**src/rtl/ltc2320_decimator.sv**
```systemverilog
// Block averager for the LTC2320 8-channel frame stream: sums 2**LOG2_N frames per channel
// through one shared adder (one channel per cycle) and emits rounded averages with a strobe.
module ltc2320_decimator #(
  parameter int LOG2_N = 4
) (
  input  logic        clk_sys,
  input  logic        reset_sys,
  input  logic        ain_valid,
  input  logic [12:0] ain1_data,
  input  logic [12:0] ain2_data,
  input  logic [12:0] ain3_data,
  input  logic [12:0] ain4_data,
  input  logic [12:0] ain5_data,
  input  logic [12:0] ain6_data,
  input  logic [12:0] ain7_data,
  input  logic [12:0] ain8_data,
  input  logic        clear_overrun,
  output logic        avg_valid,
  output logic [12:0] avg1_data,
  output logic [12:0] avg2_data,
  output logic [12:0] avg3_data,
  output logic [12:0] avg4_data,
  output logic [12:0] avg5_data,
  output logic [12:0] avg6_data,
  output logic [12:0] avg7_data,
  output logic [12:0] avg8_data,
  output logic        busy,
  output logic        overrun
);

  localparam int AW = 13 + LOG2_N;
  localparam int RW = AW + 1;
  localparam int CW = (LOG2_N > 0) ? LOG2_N : 1;
  localparam logic [CW-1:0]        LAST_FRAME = CW'((2 ** LOG2_N) - 1);
  localparam logic signed [RW-1:0] RND        = RW'((2 ** LOG2_N) / 2);

  typedef enum logic [1:0] {
    IDLE,
    ACCUM,
    DONE
  } state_t;

  state_t                 state_q, state_d;
  logic [2:0]             ch_q, ch_d;
  logic [CW-1:0]          fcnt_q, fcnt_d;
  logic [12:0]            cap_q   [8];
  logic [12:0]            cap_d   [8];
  logic signed [AW-1:0]   acc_q   [8];
  logic signed [AW-1:0]   acc_d   [8];
  logic [12:0]            stage_q [8];
  logic [12:0]            stage_d [8];
  logic [12:0]            avg_q   [8];
  logic [12:0]            avg_d   [8];
  logic                   avg_valid_q, avg_valid_d;
  logic                   overrun_q, overrun_d;

  logic [12:0]            ain [8];
  logic signed [12:0]     cap_cur;
  logic signed [AW-1:0]   cap_ext;
  logic signed [AW-1:0]   sum;
  logic signed [RW-1:0]   rounded;
  logic signed [12:0]     avg_rnd;

  always_comb begin
    ain[0] = ain1_data;
    ain[1] = ain2_data;
    ain[2] = ain3_data;
    ain[3] = ain4_data;
    ain[4] = ain5_data;
    ain[5] = ain6_data;
    ain[6] = ain7_data;
    ain[7] = ain8_data;
  end

  // Shared adder: the one channel selected by ch_q, plus round-half-up scaling.
  always_comb begin
    cap_cur = cap_q[ch_q];
    cap_ext = cap_cur;
    sum     = acc_q[ch_q] + cap_ext;
    rounded = RW'(sum) + RND;
    avg_rnd = 13'(rounded >>> LOG2_N);
  end

  always_comb begin
    state_d     = state_q;
    ch_d        = ch_q;
    fcnt_d      = fcnt_q;
    cap_d       = cap_q;
    acc_d       = acc_q;
    stage_d     = stage_q;
    avg_d       = avg_q;
    avg_valid_d = 1'b0;
    overrun_d   = overrun_q;

    case (state_q)
      IDLE: begin
        if (ain_valid) begin
          cap_d   = ain;
          ch_d    = '0;
          state_d = ACCUM;
        end
      end
      ACCUM: begin
        if (fcnt_q != LAST_FRAME) begin
          acc_d[ch_q] = sum;
        end else begin
          stage_d[ch_q] = avg_rnd;
          acc_d[ch_q]   = '0;
        end
        ch_d = ch_q + 3'd1;
        if (ch_q == 3'd7) begin
          if (fcnt_q == LAST_FRAME) begin
            fcnt_d  = '0;
            state_d = DONE;
          end else begin
            fcnt_d  = fcnt_q + 1'b1;
            state_d = IDLE;
          end
        end
      end
      DONE: begin
        avg_d       = stage_q;
        avg_valid_d = 1'b1;
        state_d     = IDLE;
      end
      default: state_d = IDLE;
    endcase

    // A dropped frame in the same cycle as a clear must leave the flag set.
    if (clear_overrun) overrun_d = 1'b0;
    if (ain_valid && (state_q != IDLE)) overrun_d = 1'b1;
  end

  always_ff @(posedge clk_sys) begin
    if (reset_sys) begin
      state_q     <= IDLE;
      ch_q        <= '0;
      fcnt_q      <= '0;
      cap_q       <= '{default: '0};
      acc_q       <= '{default: '0};
      stage_q     <= '{default: '0};
      avg_q       <= '{default: '0};
      avg_valid_q <= 1'b0;
      overrun_q   <= 1'b0;
    end else begin
      state_q     <= state_d;
      ch_q        <= ch_d;
      fcnt_q      <= fcnt_d;
      cap_q       <= cap_d;
      acc_q       <= acc_d;
      stage_q     <= stage_d;
      avg_q       <= avg_d;
      avg_valid_q <= avg_valid_d;
      overrun_q   <= overrun_d;
    end
  end

  assign avg_valid = avg_valid_q;
  assign busy      = (state_q != IDLE);
  assign overrun   = overrun_q;
  assign avg1_data = avg_q[0];
  assign avg2_data = avg_q[1];
  assign avg3_data = avg_q[2];
  assign avg4_data = avg_q[3];
  assign avg5_data = avg_q[4];
  assign avg6_data = avg_q[5];
  assign avg7_data = avg_q[6];
  assign avg8_data = avg_q[7];

endmodule

```
**config.mk**
```make
export PLATFORM = asap7
export DESIGN_NAME = ltc2320_decimator
export DESIGN_NICKNAME = d
export VERILOG_FILES = /design/src/rtl/ltc2320_decimator.sv
export SDC_FILE = /design/constraint.sdc
export NUM_CORES = 1
export LEC_CHECK = 0
export ABC_CLOCK_PERIOD_IN_PS = 930
export BUFFER_PORTS_ARGS = -buffer_cell BUFx3_ASAP7_75t_R
export CORE_UTILIZATION = 52
export CORNER = BC
export CTS_CLUSTER_SIZE = 40
export DETAILED_ROUTE_END_ITERATION = 12
export PLACE_DENSITY = 0.73
export SYNTH_ARGS = -nofsm -noshare
export SYNTH_HDL_FRONTEND = slang
export SYNTH_SLANG_ARGS = --single-unit
```
**constraint.sdc**
```tcl
# times in ps, capacitances in fF
create_clock -name clk_sys -period 930 [get_ports clk_sys]
set_input_delay 93 -clock clk_sys [delete_from_list [all_inputs] [get_ports clk_sys]]
set_output_delay 93 -clock clk_sys [all_outputs]
set_load 2 [all_outputs]
```
# Word level (Yosys, flattened, before mapping)
# Cells that the tools add are included.
# totals
reg_bits,459
latchBits,0
ram_bits,0
romBits,0
in_bits,108
mem_count,0
# op_classes
n_addsub,4
n_mul,0
div_mod_pow,0
order_cmp,2
eq_ne,7
shifts,0
n_mux,23
n_bitwise,4
reduce_logical,11
# op_table
op,count
$and 136x136->136,1
$bwmux 136,1
$mux 136,1
$not 136->136,1
$bwmux 104,1
$bmux 17 s3,1
$demux 17 s3,1
$mux 17,3
$bmux 13 s3,1
$demux 13 s3,1
$mux 13,3
$add 17x13->17,1
$add 17x5->17 const B,1
$reduce_and 2->1,5
$mux 2,3
$pmux 3 s2,1
$reduce_bool 2->1,3
$add 4x1->4 const B,1
$eq 4x4->1 const B,1
$ge 4x4->1 const B,1
$lt 4x1->1 const B,1
$mux 4,1
$ne 2x2->1 const B,2
$ne 4x4->1 const B,1
other kinds (11),14

# Depth between registers and ports, before layout
# Gate-level depths: netlist of run 1.
# depth
word_depth,8
ltp_mapped,19
ltp_nobuf,14

# Worst setup path after synthesis of run 1
# OpenSTA, ideal clock, no wires.
# synth_timing
path_type,register to register
start,reg ch_q[0]
end,reg stage_q[101] in the netlist's numbering
setup_time_ps,15.3
t_arrival_ps,439.2
setup_slack_ps,475.5
stages_incl_launch_ff,18
path_buffers,4
cell_sequence,DFFHQNx1 > BUFx12f > INVx3 > BUFx3 > BUFx2 > AO21x1 > AOI211x1 > AND2x2 > FAx1 > MAJx2 > AOI211x1 > OR2x2 > XOR2x2 > AND5x2 > AND5x2 > BUFx6f > AND4x1 > AO221x2
# synth_via
elab_chain_len,7
word_cells_on_any_way,15
cone_classes,add/sub: 2; order compare: 2; mux: 9; bitwise: 1; reduce/logical: 1
# synth_lines
element,line,text
start: declaration,44,"logic [2:0] ch_q, ch_d;"
start signal: assignment,147,ch_q <= ch_d;
$not 3->4 (implied by the code) *,"77, 79, 107",
$bmux 17 s3 or $bmux 13 s3 (tied branches),"79, 77",
$mux 17 (implied by the code) or $mux 13 (tied branches) (2 in series),"79, 77",
$add 17x13->17,79,sum = acc_q[ch_q] + cap_ext;
$add 17x5->17,80,rounded = RW'(sum) + RND;
$bwmux 104 *,107,stage_d[ch_q] = avg_rnd;
end signal: assignment,151,stage_q <= stage_d;
end: declaration,50,logic [12:0] stage_q [8];
# Every way passes the cells marked *; elsewhere a longest branch is shown, timed or not. The select of a mux whose other input is x is not followed.
# A chain may end at the register's enable or synchronous reset.

# Worst setup path in the final report of run 1
# layout_timing
start,reg ch_q[0]
end,reg stage_q[90] in the netlist's numbering
# Same word-level chain as after synthesis.

==> run metrics, run 1 <==
largest area contributor in the netlist DFFHQNx1; Detailed Route WL 7.33 mm; cts repair resizes 0; core area roughly 620 µm²; startpoint types flop; DRC 0; die footprint about 730 µm²; final non-filler cell total ~2800; Worst-path clk slew around 17 ps; routed len/inst approximately 2.7 µm; Synth async-reset ratio 0; FMAX between 1.5 and 2 GHz; Rows 92; # IOs approximately 220; cts hold-fix bufs 0; YS warnings 1; share of post-route cells with drive strength above 1 0.383; synthesized area 323 µm²; final net count roughly 2700; Worst Skew around 11 ps; placed wire-length estimate just under 5 mm; Crit-path slowest cell NAND2x1; critical path's largest stage delay about 90 ps; total number of vias between 20000 and 25000; maxcap violations 0; Initial Util 0.523; Cells after Synth between 2000 and 3000; GP Congestion 0.599; Setup violations, final 0; worst setup path category flop to flop; Required @ worst endpoint between 900 and 1000 ps; post-synth cell types ~50; worst path bufs/invs 1; vias in the first global route around 20000; min Tclk post-route about 650 ps; max-slew violations between 100 and 150; CP endpoint kind flop; dominant synthesized flop cell DFFHQNx1; DP Cell Count between 2000 and 3000; Max Buffers Root-to-Sink 3; crit-path cells BUFx6f, NAND2x1, OA222x2, AOI21x1, XOR2x2, AND4x1, AND4x1, AO211x2, XOR2x2, OA211x2, AOI21x1, OA31x2; Synth Register Bits about 460; H-tree depth 1; die height 26.9 µm; Hold Crit Depth 2; RSZ-0062 raised after global routing false; top-area cell type share of the netlist area 0.414; IO buf count 214; Worst-Skew Late Latency 78 ps; CP Max Fanout 121; GRT Overall Usage 0.117; R2R depth 12; TNS Setup 0 ps; status complete, but fails checks; Top delay family on crit path compound AO/OA/AOI/OAI gates; Detailed Routing Iterations Pass 1 4; Mean Syn Cell Area between 0.1 and 0.15 µm²; Overflow after GRT 0; Synthesized Nets 2620; instance count on the critical path 12; clock sinks approximately 460; failing checks max-slew violations; clk root buf BUFx8; Pleak 242 nW; Area growth, synth to finish 6.00%; Worst Path Arrival 717 ps; post-CTS setup buffer count 0; 1st-iter DRT viols 741; Die W ~27 µm; fin crit share 0.700; Rel. slew slack -0.177; Avg Vias per Cell approximately 8.3; clock buffer count from CTS 24; first-pass GRT wire length 11.2 mm; largest net degree at the start of global routing 165; worst slew pin tran ~380 ps; CTS tree built; fill count a little over 3000; Peak VDD IR ~2000 µV; PwrDens between 4000 and 5000 nW/µm²; sequential-to-total area share from yosys stat 0.414; Final Hold Vio Count 0; Min-Delay Path Class primary input to flop; antenna-violating nets left 0; # diodes 0; Area contributors post-synth DFFHQNx1 41%, OA211x2 14%, AO21x1 7.2%
## worst register-to-register path, delay by kind of cell (launching register included)
kind | cells | stage delay [ps]
compound gates | 6 | 188
flops | 1 | 88
xor+xnor | 2 | 69
buf+inv | 1 | 65
simple gates | 3 | 231
## per-stage QoR
| stage | worst slack (ps) | hold slack, ps | instance area (µm²) | power (mW) | utilization |
|---|---|---|---|---|---|
| CTS | 341 | 30.6 | 343 | 1.68 | 0.554 |
| global route | 297 | 30.7 | 343 | 1.71 | 0.554 |
| finish | 279 | 33.4 | 343 | 1.68 | 0.554 |
| floorplan | 476 | 42.4 | 323 | 1.08 | - |
| detailed placement | 340 | 45.2 | 331 | 1.13 | 0.536 |
| global placement | 346 | 45.5 | 331 | 1.13 | 0.536 |
## final timing paths
path	from	slack [ps]	endpoint
max	ch_q[0]$_SDFFE_PP0P_	279	stage_q[90]$_SDFFE_PP0P_
min	ain5_data[3]	33	cap_q[42]$_SDFFE_PP0P_
max reg2reg	ch_q[0]$_SDFFE_PP0P_	279	stage_q[90]$_SDFFE_PP0P_
min reg2reg	stage_q[100]$_SDFFE_PP0P_	43	avg1_data[9]$_SDFFE_PP0P_
## routing by layer
| layer | routed length (µm) | global-route usage | vias up |
|---|---|---|---|
| M1 | - | - | 8660 |
| M2 | 2700 | 0.273 | 12500 |
| M3 | 3680 | 0.250 | 1513 |
| M4 | 776 | 0.0258 | 174 |
| M5 | 164 | 0.0172 | 0 |
| M6 | 0 | 0 | 0 |
| M7 | 0 | 0 | - |
## state kept, by name, indices dropped and copies added (netlist names)
register	flops
acc_q	136
cap_q	104
stage_q	104
avg1_data	13
avg2_data	13
avg3_data	13
avg4_data	13
avg5_data	13
avg6_data	13
avg7_data	13
avg8_data	13
fcnt_q	4
ch_q	3
state_q	2
avg_valid	1
overrun	1
## cells by family (layout without fill, tap and decap cells)
logic type               count (synthesis)  count (layout)  share of synthesized area
adder cells (fa/ha/maj)                  9               9                    0.00388
AND/OR/NAND/NOR                        627             627                      0.174
XOR/XNOR                                44              44                     0.0219
buffers and inverters                  536             591                     0.0977
flip-flops                             459             459                      0.414
AO/OA/AOI/OAI                          836             836                      0.288
## area by class of cell
| cell class | instances | area [µm²] | share of cell area |
|---|---|---|---|
| Inverter | 319 | 14.0 | 0.0410 |
| Sequential cell | 459 | 134 | 0.391 |
| Timing Repair Buffer | 229 | 20.3 | 0.0592 |
| Clock inverter | 9 | 1.87 | 0.00545 |
| Tap cell | 184 | 5.37 | 0.0157 |
| Clock buffer | 34 | 9.24 | 0.0270 |
| Multi-Input combinational cell | 1516 | 158 | 0.461 |
## cell usage in the layout (no fill, tap or decap), types with 12 or more instances in the layout
cell        n
AND3x1     64
NOR2x1     67
AO22x1     13
AND2x2    139
INVx1     315
OR2x2      19
NAND2x1   244
BUFx16f    21
OA211x2   398
XNOR2x2    18
OR3x1      50
XOR2x2     25
AOI21x1    23
DFFHQNx1  457
OA21x2     48
AO221x1    12
BUFx3     225
AO21x1    267
AND4x1     23
## Yosys cell counts, types with 3 or more instances
library cell,count
AOI211x1,10
MAJx2,8
AND2x2,139
OA31x2,7
AOI22x1,6
OA211x2,398
XNOR2x2,18
BUFx6f,9
AND3x1,64
OR3x1,50
OA222x2,7
AO221x1,12
AO221x2,10
NOR3x1,5
XOR2x2,25
AND4x1,23
NAND2x1,245
AO22x1,13
BUFx12f,5
OR4x1,6
BUFx3,5
AO32x1,11
OAI21x1,5
AO21x1,267
OA22x2,5
NOR2x1,68
AO31x2,5
BUFx2,196
OR2x2,20
OA21x2,48
INVx1,317
OAI22x1,3
DFFHQNx1,459
AOI21x1,23
## where the power goes
| group | internal, mW | leakage (nW) | total (mW) | switching, mW |
|---|---|---|---|---|
| Combinational | 0.144 | 156 | 0.331 | 0.186 |
| Sequential | 0.767 | 75.4 | 0.784 | 0.0174 |
| Clock | 0.290 | 10.0 | 0.566 | 0.276 |
| Total | 1.20 | 242 | 1.68 | 0.479 |
(Power assumes the default switching activity.)
==> inputs of run 2 (changes only) <==
- ABC_CLOCK_PERIOD_IN_PS: 930 -> 540
- PLACE_DENSITY: 0.73 -> 0.76
- clock period: 930 -> 540 ps (I/O delays scaled with it)
==> run 2 against run 1 <==
Compared with the run above: non-clock buffer count is 122 higher; core utilization grew 1.5 points; cell area increased by 2.7%; the flow now finishes without violations; highest routed layer unchanged; clock power up 69%.
==> run metrics, run 2 (synthesis results as in run 1) <==
TNS Setup 0 ps; storage element area approximately 130 µm²; RSZ-0062 raised after global routing false; CP Max Fanout 15; antenna-violating nets left 0; PwrDens between 8000 and 9000 nW/µm²; Die W around 27 µm; Avg Vias per Cell between 8 and 9; Detailed Routing Iterations Pass 1 5; core area slightly above 600 µm²; final net count between 2000 and 3000; M4 wire len approximately 790 µm; min Tclk post-route between 500 and 600 ps; first-pass GRT wire length ~11 mm; vias in the first global route between 20000 and 25000; Pleak 249 nW; M2 Wirelength 2.70 mm; DP Cell Count roughly 2700; CP endpoint kind flop; worst setup path category flop to flop; largest register by flop count acc_q; share of post-route cells with drive strength above 1 0.410; clk root buf BUFx8; die height roughly 27 µm; routed len/inst about 2.6 µm; Max Buffers Root-to-Sink 3; most frequent cells in the layout 457 x DFFHQNx1, 398 x OA211x2, 315 x INVx1, 267 x AO21x1, 244 x NAND2x1; crit-path cells NOR2x1, AND3x1, AO221x1, AOI211x1, AND2x2, FAx1, MAJx2, AOI211x1, OR2x2, XOR2x2, AND5x2, AND5x2, XOR2x2, AO22x2; final instance area between 300 and 400 µm²; max-slew violations 0; Area growth, synth to finish 8.89%; worst path bufs/invs 0; final non-filler cell total roughly 2900; clock sinks approximately 460; Detailed Route WL about 7.5 mm; placed cell area 334 µm²; Top delay family on crit path simple AND/OR/NAND/NOR gates; Design Power 2.90 mW; GP Congestion 0.574; placed wire-length estimate between 4 and 5 mm; Crit-path slowest cell DFFHQNx1; fill count 2936; Peak VDD IR roughly 4000 µV; commonest non-fill, non-tap cell in the layout DFFHQNx1; IO buf count 214; number of flip-flops in the largest register around 140; worst slew pin tran 262 ps; Overflow after GRT 0; cts repair resizes 0; routed wire length on M3 around 3.8 mm; status finished, final reports clean; FMAX between 1.5 and 2 GHz; post-CTS setup buffer count 0; maxcap violations 0; Worst-path clk slew 16 ps; Final Hold Vio Count 0; fin crit share 0.930; # IOs between 200 and 250; Top Registers acc_q (136), cap_q (104), stage_q (104); Rows ~90; R2R setup slack between 30 and 40 ps; critical path's largest stage delay ~66 ps; Worst Skew just over 9 ps; DRC 0; Multi-input gate area about 160 µm²; Rel. slew slack 0.181; Min-Delay Path Class primary input to flop; Worst-Skew Late Latency 76 ps; Required @ worst endpoint 604 ps; Setup violations, final 0; Initial Util 0.523; CTS tree built; Worst Path Arrival about 570 ps; largest net degree at the start of global routing between 100 and 150; 1st-iter DRT viols 850; clock buffer count from CTS 24; total number of vias ~23000; startpoint types flop; H-tree depth 1; # diodes 0; die footprint between 700 and 800 µm²; GRT Overall Usage 0.120
run 2: layout make-up:
type | count | share of cell area
tap | 184 | 0.0152
clock inverter | 11 | 0.00535
clock buffer | 31 | 0.0247
timing repair buffer | 351 | 0.0856
sequential | 459 | 0.380
inverter | 319 | 0.0399
multi-input combinational | 1516 | 0.449
run 2: tightest hold or removal path, cell delays in order:
cell,delay [ps]
BUFx3,11
AO22x1,13
AND2x2,13
run 2: path summary, 6_finish.rpt:
check                           startpoint                         to  depth (start not counted)
setup / recovery      ch_q[2]$_SDFFE_PP0P_    stage_q[9]$_SDFFE_PP0P_                         14
hold reg to reg   stage_q[91]$_SDFFE_PP0P_  avg1_data[0]$_SDFFE_PP0P_                          2
setup reg to reg      ch_q[2]$_SDFFE_PP0P_    stage_q[9]$_SDFFE_PP0P_                         14
hold / removal                   ain_valid       overrun$_SDFFE_PP0P_                          3
run 2: per-stage QoR:
step           setup slack [ps]  utilization  hold WS (ps)
3_3_place_gp               52.0        0.540          44.9
6_report                   37.8        0.569          4.66
3_5_place_dp               44.6        0.540          45.8
2_1_floorplan              85.5            -          42.4
5_1_grt                    20.0        0.569         0.957
4_1_cts                    44.2        0.569         0.810
run 2: per-layer routing:
layer  track usage  up-vias  part of all wire
M3           0.254     1630              0.50
M4          0.0251      191              0.11
M6               0        0                 0
M5          0.0237        0             0.030
M7               0        -                 0
M2           0.281    12700              0.36
M1               -     8903                 -
run 2: timing repair:
action / in CTS / in global routing
endpoints found under the hold margin: 104 / 0
setup endpoints to repair: 0 / 0
hold buffers: 104 / 0
run 2: where the power goes:
part	leakage, nW	switching, mW	internal (mW)
clock	9.75	0.480	0.477
sequential	75.4	0.0253	1.32
combinational	163	0.338	0.256
==> inputs of run 3 (changes only) <==
- ABC_AREA: unset -> 1
- CORE_MARGIN: unset -> 2.5
- PLACE_DENSITY: 0.76 -> 0.8
==> run 3 against run 2 <==
Compared with the run above: worst setup slack gained 12 ps; clock skew grew 0.51 ps; via count grew 2.6%; sequential share of layout area shrank 2.6 points; global-route usage shrank 2.4 points; cell area grew 7.4%; flip-flop and latch count is the same; worst hold slack lost 2.2 ps; clock power grew 9.7%; die area grew 31%; wire length grew 5.7%; final cell count grew 9.6%; critical endpoint is now stage_q[87]$_SDFFE_PP0P_.
==> run metrics, run 3 <==
status finished, final reports clean; CTS tree built; DRC 0; Overflow after GRT 0; min Tclk post-route 490 ps; vias in the first global route between 20000 and 25000; max-slew violations 0; placed cell area roughly 360 µm²; clock buffer count from CTS 24; storage element area 134 µm²; 1st-iter DRT viols approximately 640; die height 30.8 µm; Sw Pwr between 0.8 and 0.9 mW; Reg power frac 0.459; Comb power frac 0.185; Synth Register Bits 459; share of post-route cells with drive strength above 1 0.313; post-synth cell types 39; top-area cell type share of the netlist area 0.387; CP endpoint kind flop; startpoint types flop; Peak VDD IR 3460 µV; Area contributors post-synth DFFHQNx1 39%, AOI21x1 9.5%, OA21x2 8.0%; Worst-Skew Late Latency about 75 ps; Area growth, synth to finish 9.28%; Worst Skew around 9.9 ps; Clk pwr share 0.356; Detailed Routing Iterations Pass 1 4; number of flip-flops in the largest register approximately 140; maxcap violations 0; post-CTS setup buffer count 0; TNS Setup 0 ps; Reg-to-Reg End stage_q[87]$_SDFFE_PP0P_; most frequent cells in the layout 457 x DFFHQNx1, 356 x INVx1, 303 x NOR2x1, 281 x AOI21x1, 271 x OA21x2; # diodes 0; fill count about 3000; sequential-to-total area share from yosys stat 0.387; core area between 600 and 700 µm²; worst slew pin tran about 230 ps; routed len/inst between 2 and 3 µm; worst setup path category flop to flop; worst path bufs/invs 3; clock sinks roughly 460; commonest non-fill, non-tap cell in the layout DFFHQNx1; first-pass GRT wire length approximately 12 mm; Design Power 2.95 mW; largest net degree at the start of global routing 101; Worst Path Arrival roughly 550 ps; critical path's largest stage delay between 50 and 60 ps; Synthesized Nets 2800; Avg Vias per Cell between 7 and 8; Mean Syn Cell Area approximately 0.13 µm²; placed wire-length estimate ~5.5 mm; R2R setup slack 50 ps; GP Congestion between 0.5 and 0.6; R2R depth 18; switching share of power 0.288; Top delay family on crit path simple AND/OR/NAND/NOR gates; total number of vias between 20000 and 25000; Top Registers acc_q (136), cap_q (104), stage_q (104); clk root buf BUFx8; largest register by flop count acc_q; fin crit share 0.908; most frequent cell after synthesis DFFHQNx1; H-tree depth 1; YS warnings 1; die footprint 948 µm²; source of the worst register-to-register timing path ch_q[0]$_SDFFE_PP0P_; final instance area about 380 µm²; Cells after Synth approximately 2700; Required @ worst endpoint 599 ps; FMAX ~2 GHz; # IOs about 220; Initial Util 0.530; largest area contributor in the netlist DFFHQNx1; Hold Crit Endpoint cap_q[75]$_SDFFE_PP0P_; GRT Overall Usage 0.0959; synthesized area between 300 and 400 µm²; Rows 94; PwrDens 7800 nW/µm²; synth cell count leaders 459 x DFFHQNx1, 358 x INVx1, 303 x NOR2x1, 281 x AOI21x1, 271 x OA21x2; antenna-violating nets left 0; cts hold-fix bufs 115; dominant synthesized flop cell DFFHQNx1; CP Max Fanout 74; Setup violations, final 0; Pleak approximately 240 nW; RSZ-0062 raised after global routing false; cts repair resizes 0; Synth async-reset ratio 0; Multi-input gate area around 180 µm²; Max Buffers Root-to-Sink 3; Hold WS 2.41 ps; Final Hold Vio Count 0; IO buf count 214; Worst-path clk slew 20 ps; internal power about 2.1 mW; Hold Crit Depth 3; Die W between 30 and 40 µm; Crit-path slowest cell DFFHQNx3; Hold Startpoint ain3_data[10]; Detailed Route WL 7.91 mm; Rel. slew slack 0.282; crit-path cells BUFx6f, NOR2x1, OAI21x1, AOI21x1, NOR2x1, INVx1, FAx1, INVx1, OAI21x1, NOR2x1, OAI21x1, XOR2x2, NOR3x2, NAND2x2, NOR2x2, NAND2x2, XNOR2x2, AOI21x1; final net count 3004; Min-Delay Path Class primary input to flop
-- run 3: changes by cell type after synthesis, sizes merged, moves of 22 or more --
cell    before  now
OA211      398  111
AOI21       23  281
NOR2        69  311
OA21        48  271
OAI21        5  143
AO21       267  159
AND2       139   36
AND3        66   16
OR3         50    0
AOI221       0   49
INV        319  365
NAND2      246  213
BUF        217  193
AND4        23    1
-- run 3: power groups by stage --
stage	clock network (mW)	logic [mW]	registers, mW
after floorplan	0	0.456	1.39
after global placement	0	0.514	1.40
after detailed placement	0	0.519	1.40
after CTS	1.05	0.539	1.36
after global routing	1.08	0.563	1.35
final	1.05	0.547	1.35
-- run 3: layout make-up --
| type | count | share of cell area |
|---|---|---|
| clock buffer | 36 | 0.0282 |
| multi-input combinational | 1674 | 0.470 |
| sequential | 459 | 0.354 |
| tap | 236 | 0.0182 |
| timing repair buffer | 371 | 0.0830 |
| clock inverter | 7 | 0.00309 |
| inverter | 365 | 0.0430 |
-- run 3: worst max path at each step --
stage,cells after the start,endpoint,startpoint
2_1_floorplan,20,stage_q[100]$_SDFFE_PP0P_,ch_q[0]$_SDFFE_PP0P_
3_3_place_gp,18,stage_q[35]$_SDFFE_PP0P_,ch_q[0]$_SDFFE_PP0P_
3_5_place_dp,18,stage_q[35]$_SDFFE_PP0P_,ch_q[0]$_SDFFE_PP0P_
4_1_cts,18,stage_q[87]$_SDFFE_PP0P_,ch_q[0]$_SDFFE_PP0P_
5_1_grt,18,stage_q[48]$_SDFFE_PP0P_,ch_q[0]$_SDFFE_PP0P_
6_report,18,stage_q[87]$_SDFFE_PP0P_,ch_q[0]$_SDFFE_PP0P_
-- run 3: cells by family (layout without fill, tap and decap cells) --
family,Yosys count,after routing,synth area share
AO/OA/AOI/OAI,1042,1042,0.340
AND/OR/NAND/NOR,589,589,0.153
buffers and inverters,558,779,0.0992
flip-flops,459,459,0.387
XOR/XNOR,42,42,0.0195
adder cells (fa/ha/maj),1,1,0.000590
-- run 3: worst min-delay path: cells and delay by family --
family / cells / cell delay (ps)
AO/OA/AOI/OAI: 1 / 16
buffers and inverters: 2 / 22
-- run 3: metal layers --
metal / global-route usage / vias to the layer above / wire, µm
M1: - / 9246 / -
M2: 0.230 / 13100 / 3010
M3: 0.194 / 1519 / 3830
M4: 0.0217 / 160 / 827
M5: 0.0185 / 0 / 240
M6: 0 / 0 / 0
M7: 0 / - / 0
-- run 3: through the flow --
stage          instances  utilization  setup WS, ps
2_1_floorplan       2691            -           149
3_3_place_gp        2984        0.548          76.3
3_5_place_dp        2984        0.548          71.1
4_1_cts             3142        0.579          62.8
5_1_grt             3148        0.579          32.0
6_report            3148        0.579          49.8
